===== config.mk =====
export PLATFORM = asap7
export DESIGN_NAME = apb_reset_ctrl
export DESIGN_NICKNAME = d
export VERILOG_FILES = /design/src/rtl/apb_reset_pkg.sv /design/src/rtl/reset_sync.sv /design/src/rtl/apb_reset_ctrl.sv
export SDC_FILE = /design/constraint.sdc
export NUM_CORES = 1
export LEC_CHECK = 0
export ABC_AREA = 1
export BUFFER_PORTS_ARGS = -buffer_cell BUFx4_ASAP7_75t_R
export CORE_MARGIN = 3
export CORE_UTILIZATION = 53
export CORNER = BC
export CTS_BUF_LIST = BUFx2_ASAP7_75t_R BUFx4_ASAP7_75t_R BUFx8_ASAP7_75t_R
export DETAILED_ROUTE_END_ITERATION = 12
export PLACE_DENSITY = 0.72
export SETUP_SLACK_MARGIN = 50.0
export SLEW_MARGIN = 30
export SYNTH_ARGS = -nofsm -noshare
export SYNTH_HDL_FRONTEND = slang
export SYNTH_HIERARCHICAL = 1
export SYNTH_MINIMUM_KEEP_SIZE = 0
export SYNTH_SLANG_ARGS = --single-unit

===== constraint.sdc =====
# times in ps, capacitances in fF
create_clock -name clk -period 220 [get_ports clk]
set_clock_uncertainty 5 [all_clocks]
set_input_delay 22 -clock clk [delete_from_list [all_inputs] [get_ports clk]]
set_output_delay 22 -clock clk [all_outputs]
set_load 2 [all_outputs]

===== src/rtl/apb_reset_pkg.sv =====
// Shared types and constants for the APB reset controller.
// Holds the sequencer state encoding and the reset-cause codes.
package apb_reset_pkg;

  typedef enum logic [1:0] {
    ASSERT  = 2'd0,
    HOLD    = 2'd1,
    RELEASE = 2'd2,
    RUN     = 2'd3
  } rst_state_e;

  localparam logic [1:0] RST_CAUSE_PIN = 2'b01;
  localparam logic [1:0] RST_CAUSE_SW  = 2'b10;

endpackage


===== src/rtl/reset_sync.sv =====
// Release synchronizer for an asynchronous active-low reset.
// Assertion clears the chain immediately; release ripples a constant 1 through it.
module reset_sync #(
  parameter int SYNC_STAGES = 2
) (
  input  logic clk_i,
  input  logic rst_ni,
  output logic sync_o
);

  logic [SYNC_STAGES-1:0] chain_q;

  always_ff @(posedge clk_i or negedge rst_ni) begin
    if (!rst_ni) begin
      chain_q <= '0;
    end else begin
      chain_q <= {chain_q[SYNC_STAGES-2:0], 1'b1};
    end
  end

  assign sync_o = chain_q[SYNC_STAGES-1];

endmodule


===== src/rtl/apb_reset_ctrl.sv =====
// Reset sequencer: synchronizes pin release, holds, then releases N_OUT domains
// in staggered order; also runs software-requested reset sequences with an ack.
module apb_reset_ctrl
  import apb_reset_pkg::*;
#(
  parameter int SYNC_STAGES = 2,
  parameter int HOLD_CYCLES = 16,
  parameter int N_OUT       = 2,
  parameter int STAGGER     = 4,
  parameter int CNT_W       = 8
) (
  input  logic             clk,
  input  logic             reset_n,
  input  logic             sw_rst_req,
  output logic             sw_rst_ack,
  output logic [N_OUT-1:0] rst_out_n,
  output logic             rst_busy,
  output logic [1:0]       rst_cause
);

  if (SYNC_STAGES < 2) begin : g_chk_sync
    $error("apb_reset_ctrl: SYNC_STAGES must be >= 2");
  end
  if (HOLD_CYCLES < 1) begin : g_chk_hold
    $error("apb_reset_ctrl: HOLD_CYCLES must be >= 1");
  end
  if (N_OUT < 1) begin : g_chk_nout
    $error("apb_reset_ctrl: N_OUT must be >= 1");
  end
  if (STAGGER < 1) begin : g_chk_stagger
    $error("apb_reset_ctrl: STAGGER must be >= 1");
  end
  if ((longint'(HOLD_CYCLES) - 1 > (longint'(1) << CNT_W) - 1) ||
      (longint'(N_OUT - 1) * STAGGER > (longint'(1) << CNT_W) - 1)) begin : g_chk_cnt
    $error("apb_reset_ctrl: CNT_W too narrow for HOLD_CYCLES/STAGGER");
  end

  localparam logic [CNT_W-1:0] HOLD_LAST = CNT_W'(HOLD_CYCLES - 1);
  // With N_OUT == 1 this wraps to all ones, but RELEASE is then unreachable.
  localparam logic [CNT_W-1:0] REL_LAST  = CNT_W'((N_OUT - 1) * STAGGER - 1);

  rst_state_e       state_q;
  logic [CNT_W-1:0] cnt_q;
  logic [N_OUT-1:0] rst_out_q;
  logic             busy_q;
  logic             ack_q;
  logic [1:0]       cause_q;
  logic             pin_released;

  reset_sync #(
    .SYNC_STAGES(SYNC_STAGES)
  ) u_reset_sync (
    .clk_i  (clk),
    .rst_ni (reset_n),
    .sync_o (pin_released)
  );

  always_ff @(posedge clk or negedge reset_n) begin
    if (!reset_n) begin
      state_q   <= ASSERT;
      cnt_q     <= '0;
      rst_out_q <= '0;
      busy_q    <= 1'b1;
      ack_q     <= 1'b0;
      cause_q   <= RST_CAUSE_PIN;
    end else begin
      ack_q <= 1'b0;
      case (state_q)
        ASSERT: begin
          if (pin_released) begin
            state_q <= HOLD;
            cnt_q   <= '0;
          end
        end
        HOLD: begin
          if (cnt_q == HOLD_LAST) begin
            rst_out_q[0] <= 1'b1;
            cnt_q        <= '0;
            if (N_OUT == 1) begin
              state_q <= RUN;
              busy_q  <= 1'b0;
              ack_q   <= (cause_q == RST_CAUSE_SW);
            end else begin
              state_q <= RELEASE;
            end
          end else begin
            cnt_q <= cnt_q + 1'b1;
          end
        end
        RELEASE: begin
          cnt_q <= cnt_q + 1'b1;
          for (int i = 1; i < N_OUT; i++) begin
            if (cnt_q == CNT_W'(i * STAGGER - 1)) begin
              rst_out_q[i] <= 1'b1;
            end
          end
          if (cnt_q == REL_LAST) begin
            state_q <= RUN;
            busy_q  <= 1'b0;
            ack_q   <= (cause_q == RST_CAUSE_SW);
          end
        end
        RUN: begin
          // The ack cycle masks the request so a requester has one cycle to drop it.
          if (sw_rst_req && !ack_q) begin
            state_q   <= HOLD;
            cnt_q     <= '0;
            rst_out_q <= '0;
            busy_q    <= 1'b1;
            cause_q   <= RST_CAUSE_SW;
          end
        end
        default: begin
          state_q <= ASSERT;
        end
      endcase
    end
  end

  assign rst_out_n  = rst_out_q;
  assign rst_busy   = busy_q;
  assign sw_rst_ack = ack_q;
  assign rst_cause  = cause_q;

endmodule

==> impl_metrics.xml, run 1 <==
<?xml version="1.0" encoding="UTF-8"?>
<metrics>
  <group name="place">
    <metric name="dp_worst_setup_slack" unit="ps">53.3</metric>
    <metric name="placement.cell_area" unit="sq um">17.1</metric>
    <metric name="hpwlAfterDp" unit="um">174</metric>
    <metric name="numPortBuffers" unit="">8</metric>
    <metric name="gp_routability_congestion" unit="">0.477</metric>
  </group>
  <group name="timing">
    <metric name="least_margin_pin_slew" unit="ps">56.1</metric>
    <metric name="layout_setup_ws" unit="ps">54.2</metric>
    <metric name="min_period_over_period" unit="%">75.4</metric>
    <metric name="slew_margin_rel" unit="%">82.5</metric>
    <metric name="timing_hold_violations_final" unit="">0</metric>
    <metric name="total_setup_violations_reported_at_the_end_of_the_flow" unit="">0</metric>
    <metric name="maxSlewViolCount" unit="">0</metric>
    <metric name="fmax" unit="MHz">6030</metric>
    <metric name="rsz0062_at_grt" unit="">false</metric>
    <metric name="setup-tns-final" unit="ps">0</metric>
    <metric name="final.min_clock_period" unit="ps">166</metric>
  </group>
  <group name="worst_setup_path">
    <metric name="crit_family" unit="">simple AND/OR/NAND/NOR gates</metric>
    <metric name="critical_path.reg2reg.startpoint" unit="">cnt_q[2]</metric>
    <metric name="crit_path_start_kind" unit="">flip-flop</metric>
    <metric name="cp_data_required_time" unit="ps">235</metric>
    <metric name="critical-path-top-cell-by-count" unit="">NAND2x2</metric>
    <metric name="critical_r2r_capture" unit="">cnt_q[7]</metric>
    <metric name="worst_path_max_delay_cell" unit="">DFFASRHQNx1</metric>
    <metric name="worstPathCellList" unit="">NOR2x1 -&gt; NAND2x2 -&gt; OAI21x1 -&gt; NAND2x2 -&gt; OAI21x1 -&gt; NAND2x2</metric>
    <metric name="critical_path.n_buffers_inverters" unit="">0</metric>
    <metric name="critical-path-max-stage-delay" unit="ps">55</metric>
    <metric name="regToRegSetupSlack" unit="ps">54</metric>
    <metric name="cp_data_arrival_time" unit="ps">181</metric>
    <metric name="crit_path_max_fanout" unit="">5</metric>
    <metric name="critical_setup_path_kind" unit="">reg2reg</metric>
    <metric name="timing.critical_path.to_type" unit="">flip-flop</metric>
    <metric name="r2r_cell_count" unit="">6</metric>
  </group>
  <group name="clock_tree">
    <metric name="clkSinkCount" unit="">18</metric>
    <metric name="clock_path_buffers" unit="">2</metric>
    <metric name="insertion_delay" unit="ps">33</metric>
    <metric name="clock-root-buffer" unit="">BUFx2</metric>
    <metric name="clk_transition_reported_paths" unit="ps">22</metric>
    <metric name="htree_levels" unit="">1</metric>
    <metric name="ctsResizeCount" unit="">0</metric>
    <metric name="cts_tree" unit="">done</metric>
    <metric name="tritoncts.num_buffers" unit="">3</metric>
  </group>
  <group name="worst_hold_path">
    <metric name="type_of_the_most_critical_hold_path" unit="">in2async</metric>
  </group>
  <group name="yosys">
    <metric name="synthSimpleGateAreaFrac" unit="%">26.8</metric>
    <metric name="synth-compound-area-share" unit="%">13.3</metric>
    <metric name="synthesis.area" unit="sq um">14.5</metric>
    <metric name="yosys_warnings" unit="">33</metric>
    <metric name="post_synth_fa_ha_maj_area_fraction" unit="%">0</metric>
    <metric name="post-synth-top-area-cell" unit="">DFFASRHQNx1</metric>
    <metric name="synth-xor-area-share" unit="%">4.53</metric>
    <metric name="netlist_instances" unit="">103</metric>
    <metric name="synth_comb_area_leader" unit="">simple AND/OR/NAND/NOR gates</metric>
    <metric name="synth_cell_types" unit="">21</metric>
    <metric name="synth_top_cells_by_area" unit="">DFFASRHQNx1 47%, NOR2x1 7.9%, INVx1 6.0%</metric>
    <metric name="seq_area_frac_synth" unit="%">47.1</metric>
    <metric name="avgSynthCellArea" unit="sq um">0.141</metric>
    <metric name="ys_seq_elements" unit="">18</metric>
    <metric name="post-synth-top-area-fraction" unit="%">47.1</metric>
  </group>
  <group name="grt">
    <metric name="pin_count_of_the_biggest_net_entering_global_routing" unit="">18</metric>
    <metric name="first_global_vias" unit="">828</metric>
    <metric name="grt_pass1_wl" unit="um">376</metric>
    <metric name="grt.total_usage" unit="%">2.32</metric>
    <metric name="grt_remaining_overflow" unit="">0</metric>
  </group>
  <group name="final_layout">
    <metric name="antenna-diode-count" unit="">0</metric>
    <metric name="final_cell_area" unit="sq um">18.5</metric>
    <metric name="fraction_of_final_layout_cells_sized_beyond_drive_strength_1" unit="%">30.6</metric>
    <metric name="multiInputGateArea" unit="sq um">6.46</metric>
    <metric name="nFillCells" unit="">142</metric>
    <metric name="layout.area.seq" unit="sq um">6.82</metric>
    <metric name="syn2layout_area_growth" unit="%">27.6</metric>
    <metric name="final_net_count" unit="">148</metric>
    <metric name="finalCoreUtilization" unit="%">73.3</metric>
  </group>
  <group name="power">
    <metric name="power.density_cell_area" unit="mW/mm^2">28100</metric>
    <metric name="clkPwrFrac" unit="%">14.7</metric>
    <metric name="power_switching_share" unit="%">39.8</metric>
    <metric name="power.total" unit="W">0.000519</metric>
    <metric name="comb_power_share" unit="%">50.0</metric>
    <metric name="leakage" unit="nW">9.65</metric>
    <metric name="power.share.sequential" unit="%">35.3</metric>
    <metric name="internal_power" unit="W">0.000313</metric>
    <metric name="total_switching_power" unit="W">0.000206</metric>
    <metric name="vdd_ir_drop_max" unit="uV">15000</metric>
  </group>
  <group name="routing">
    <metric name="drc" unit="">0</metric>
    <metric name="total_via_count_after_detailed_routing" unit="">902</metric>
    <metric name="avgRoutedWirePerCell" unit="um">1.27</metric>
    <metric name="antenna_violating_nets_post_route" unit="">0</metric>
    <metric name="detailedRoute.firstPassIterationCount" unit="">4</metric>
    <metric name="ratio_of_routed_vias_to_standard_cells" unit="">5.01</metric>
    <metric name="drt_wl_total" unit="um">229</metric>
    <metric name="detail_route.iter0.violations" unit="">45</metric>
  </group>
  <group name="run">
    <metric name="maxCapViolations" unit="">0</metric>
  </group>
  <group name="floorplan">
    <metric name="die_y" unit="um">11.2</metric>
    <metric name="initial_utilization" unit="%">57.5</metric>
    <metric name="num_rows" unit="">18</metric>
    <metric name="core_area" unit="sq um">25.2</metric>
    <metric name="top_level_ports" unit="">9</metric>
    <metric name="dieWidth" unit="um">11.2</metric>
    <metric name="die_area" unit="sq um">126</metric>
  </group>
  <group name="status">
    <metric name="outcome" unit="">finished clean</metric>
  </group>
</metrics>
-- final cells by class --
type	count	area share (%)
repair buffers	20	9.79
clock buffers	4	2.13
tie cells	19	4.50
inverters	23	6.00
well taps	36	5.68
flip-flops and latches	18	36.9
multi-input cells	60	35.0
-- metrics by stage --
step	hold WS, ps	std cells
final	10.0	180
after global routing	9.62	180
after CTS	8.06	172
after detailed placement	26.7	164
after global placement	26.7	164
after floorplan	-8.79	120
-- placed cells by master, fill, tap and decap left out, drive strengths merged --
cell type	instances
XOR2	3
BUF	24
OA211	1
DFFASRHQN	18
NOR2	15
AO21	10
NOR3	2
XNOR2	1
NAND2	9
NAND3	2
AOI21	1
INV	23
AND3	4
OAI21	6
OA21	1
AND2	5
TIEHI	19
-- cells in the mapped netlist (all sizes together) --
cell       count
AND3           4
NOR2          15
XOR2           3
OAI21          6
AOI21          1
OA21           1
NOR3           2
DFFASRHQN     18
AND2           5
OA211          1
INV           23
NAND2          9
TIEHI          2
AO21          10
NAND3          2
XNOR2          1
-- worst max path at each step --
stage,start,endpoint,depth (start not counted)
2_1_floorplan,cnt_q[0],cnt_q[7],6
3_3_place_gp,cnt_q[3],state_q[1],5
3_5_place_dp,cnt_q[0],cnt_q[7],6
4_1_cts,cnt_q[0],cnt_q[7],6
5_1_grt,cnt_q[2],cnt_q[7],6
6_report,cnt_q[2],cnt_q[7],6
-- flip-flops by register name, indices dropped and copies added, names as in the netlist --
name / cells
cnt_q: 8
rst_cause: 2
rst_out_n: 2
state_q: 2
u_reset_sync/chain_q: 2
rst_busy: 1
sw_rst_ack: 1
-- metal layers --
layer	wire [um]	track usage (%)	vias up
M7	0	0	-
M6	0	0	0
M5	5	0.869	0
M4	13	0.798	8
M3	115	4.47	29
M2	96	5.12	492
M1	-	-	373
-- power groups by stage --
stage / Combinational [W] / Sequential (W) / Clock (W)
finish: 0.000259 / 0.000183 / 0.0000764
global route: 0.000272 / 0.000186 / 0.0000809
CTS: 0.000227 / 0.000186 / 0.0000775
detailed placement: 0.000225 / 0.000189 / 0
global placement: 0.000223 / 0.000189 / 0
floorplan: 0.000189 / 0.000186 / 0
-- timing repair --
action,in CTS,in global routing
endpoints found under the hold margin,18,0
hold buffers,4,0
endpoints found under the setup margin,0,2
setup buffers,0,8
-- kinds of logic after synthesis --
logic type / count (synthesis)
AOI/OAI and AO/OA: 19
buffers and inverters: 23
and+or+nand+nor: 37
other: 2
xor gates and xnor gates: 4
DFF: 18
-- worst register-to-register path, stage by stage (launching register included) --
cell	delay, ps
DFFASRHQNx1	55
NOR2x1	24
NAND2x2	19
OAI21x1	12
NAND2x2	15
OAI21x1	14
NAND2x2	8
Note: power is estimated with default switching activity, not from simulation.
==> run 2: changes to the inputs <==
Settings changed: PLACE_DENSITY 0.72 to 0.74.
Clock period 220 ps to 140 ps, I/O delays scaled along.
==> run 2 against run 1 <==
Net effect: the flow now finishes with violations (negative setup slack); sequential power increased by 48%; combinational power increased by 93%; non-clock buffer count increased by 14; first-iteration DRC count decreased by 91%; clock-buffer cell count unchanged; cell count increased by 8.3%; largest power group unchanged.
==> impl_metrics.xml, run 2 (same netlist as run 1, synthesis figures left out) <==
<?xml version="1.0" encoding="UTF-8"?>
<metrics>
  <group name="worst_setup_path">
    <metric name="crit_path_max_fanout" unit="">5</metric>
    <metric name="critPathCapture" unit="">cnt_q[7]</metric>
    <metric name="timing.critical_path.to_type" unit="">flip-flop</metric>
    <metric name="r2r_cell_count" unit="">6</metric>
    <metric name="critical_setup_path_kind" unit="">reg2reg</metric>
    <metric name="cp_data_arrival_time" unit="ps">171</metric>
    <metric name="critical_path.reg2reg.startpoint" unit="">cnt_q[1]</metric>
    <metric name="cp_data_required_time" unit="ps">156</metric>
    <metric name="critical_r2r_capture" unit="">cnt_q[7]</metric>
    <metric name="crit_start" unit="">cnt_q[1]</metric>
    <metric name="regToRegSetupSlack" unit="ps">-14</metric>
    <metric name="crit_path_start_kind" unit="">flip-flop</metric>
  </group>
  <group name="final_layout">
    <metric name="mostFrequentLayoutCells" unit="">24 x BUFx3, 19 x INVx1, 19 x TIEHIx1</metric>
    <metric name="flip_flop_count_of_the_largest_register_all_copies_and_words_added" unit="">8</metric>
    <metric name="finalCoreUtilization" unit="%">80.3</metric>
    <metric name="antenna-diode-count" unit="">0</metric>
    <metric name="final_cell_area" unit="sq um">20.2</metric>
    <metric name="final_net_count" unit="">163</metric>
    <metric name="fraction_of_final_layout_cells_sized_beyond_drive_strength_1" unit="%">39.6</metric>
    <metric name="top_register" unit="">cnt_q</metric>
    <metric name="syn2layout_area_growth" unit="%">39.8</metric>
    <metric name="final_common_cell" unit="">BUFx3</metric>
  </group>
  <group name="power">
    <metric name="power.total" unit="W">0.000892</metric>
    <metric name="leakage" unit="nW">12.1</metric>
    <metric name="vdd_ir_drop_max" unit="uV">23400</metric>
    <metric name="power.density_cell_area" unit="mW/mm^2">44100</metric>
  </group>
  <group name="place">
    <metric name="gp_routability_congestion" unit="">0.495</metric>
    <metric name="numPortBuffers" unit="">8</metric>
    <metric name="hpwlAfterDp" unit="um">194</metric>
    <metric name="placement.cell_area" unit="sq um">18.4</metric>
  </group>
  <group name="run">
    <metric name="maxCapViolations" unit="">0</metric>
  </group>
  <group name="routing">
    <metric name="detail_route.iter0.violations" unit="">4</metric>
    <metric name="wl_m4" unit="um">14</metric>
    <metric name="detailedRoute.firstPassIterationCount" unit="">2</metric>
    <metric name="wirelength_m2" unit="um">94</metric>
    <metric name="antenna_violating_nets_post_route" unit="">0</metric>
    <metric name="drc" unit="">0</metric>
    <metric name="ratio_of_routed_vias_to_standard_cells" unit="">5.15</metric>
    <metric name="total_via_count_after_detailed_routing" unit="">1004</metric>
    <metric name="m3_wirelength" unit="um">146</metric>
    <metric name="drt_wl_total" unit="um">264</metric>
    <metric name="avgRoutedWirePerCell" unit="um">1.35</metric>
  </group>
  <group name="clock_tree">
    <metric name="tritoncts.num_buffers" unit="">3</metric>
    <metric name="insertion_delay" unit="ps">33</metric>
    <metric name="clk_transition_reported_paths" unit="ps">23</metric>
    <metric name="clock_path_buffers" unit="">2</metric>
    <metric name="clkSinkCount" unit="">18</metric>
    <metric name="clock-root-buffer" unit="">BUFx2</metric>
    <metric name="htree_levels" unit="">1</metric>
    <metric name="cts_tree" unit="">done</metric>
  </group>
  <group name="status">
    <metric name="outcome" unit="">complete, but fails checks</metric>
    <metric name="violations" unit="">negative setup slack</metric>
  </group>
  <group name="floorplan">
    <metric name="die_area" unit="sq um">126</metric>
    <metric name="core_area" unit="sq um">25.2</metric>
    <metric name="initial_utilization" unit="%">57.5</metric>
    <metric name="die_y" unit="um">11.2</metric>
    <metric name="dieWidth" unit="um">11.2</metric>
    <metric name="num_rows" unit="">18</metric>
    <metric name="top_level_ports" unit="">9</metric>
  </group>
  <group name="timing">
    <metric name="layout_setup_ws" unit="ps">-14.5</metric>
    <metric name="min_period_over_period" unit="%">110</metric>
    <metric name="slew_margin_rel" unit="%">80.0</metric>
    <metric name="total_setup_violations_reported_at_the_end_of_the_flow" unit="">16</metric>
    <metric name="least_margin_pin_slew" unit="ps">64.1</metric>
    <metric name="fmax" unit="MHz">6470</metric>
    <metric name="maxSlewViolCount" unit="">0</metric>
    <metric name="final.min_clock_period" unit="ps">154</metric>
    <metric name="rsz0062_at_grt" unit="">true</metric>
    <metric name="timing_hold_violations_final" unit="">0</metric>
  </group>
  <group name="grt">
    <metric name="grt_pass1_wl" unit="um">436</metric>
    <metric name="pin_count_of_the_biggest_net_entering_global_routing" unit="">19</metric>
    <metric name="grt.total_usage" unit="%">2.66</metric>
    <metric name="first_global_vias" unit="">1015</metric>
    <metric name="grt_remaining_overflow" unit="">0</metric>
  </group>
  <group name="worst_hold_path">
    <metric name="type_of_the_most_critical_hold_path" unit="">in2async</metric>
  </group>
</metrics>
## run 2: how the worst min path moves through the flow
| stage | start | endpoint | slack (ps) | depth (start not counted) |
|---|---|---|---|---|
| 4_1_cts | sw_rst_req | rst_busy | 6 | 4 |
| 5_1_grt | reset_n | cnt_q[5] | 6 | 3 |
| 3_3_place_gp | reset_n | cnt_q[6] | 18 | 1 |
| 6_report | reset_n | cnt_q[5] | 6 | 3 |
| 3_5_place_dp | reset_n | cnt_q[6] | 18 | 1 |
| 2_1_floorplan | reset_n | rst_busy | -17 | 0 |
## run 2: timing repair
item | CTS | global route
resized for setup | 12 | 0
gates cloned | 1 | 0
hold endpoints to repair | 18 | 0
endpoints found under the setup margin | 22 | 22
pin swaps | 4 | 4
hold buffers | 2 | 0
setup buffers | 8 | 1
## run 2: cell type report
class                      instances  area [sq um]
tap                               36          1.05
tie                               19         0.831
sequential                        18          6.82
inverter                          23          1.14
timing repair buffer              34          3.15
clock buffer                       4         0.394
fill                             124          4.96
multi-input combinational         61          6.85
## run 2: worst max-delay path: stages (launching register included)
cell and delay [ps]:
DFFASRHQNx1 51, NOR2x2 19, NAND2x2 18, OAI21x1 12, NAND2x2 14, OAI21x1 14
NAND2x2 8
## run 2: per-stage QoR
stage	instances	hold slack, ps	TNS [ps]	setup WS (ps)
floorplan	120	-16.8	-116	-17.6
global placement	179	18.4	-90.5	-11.5
detailed placement	179	18.4	-103	-12.2
CTS	194	6.40	-132	-13.9
global route	195	5.86	-209	-18.2
finish	195	5.84	-144	-14.5
## run 2: power breakdown
| group | leakage (nW) | switching, W | internal, W |
|---|---|---|---|
| Clock | 0.283 | 0.0000600 | 0.0000611 |
| Sequential | 2.00 | 0.0000390 | 0.000231 |
| Combinational | 9.85 | 0.000253 | 0.000248 |
## run 2: per-layer routing
metal | GRT usage (%) | vias to the layer above | share of wire (%)
M5 | 0.966 | 0 | 3.4
M4 | 0.798 | 11 | 5.3
M2 | 5.18 | 558 | 36
M1 | - | 404 | -
M7 | 0 | - | 0
M6 | 0 | 0 | 0
M3 | 5.85 | 31 | 55
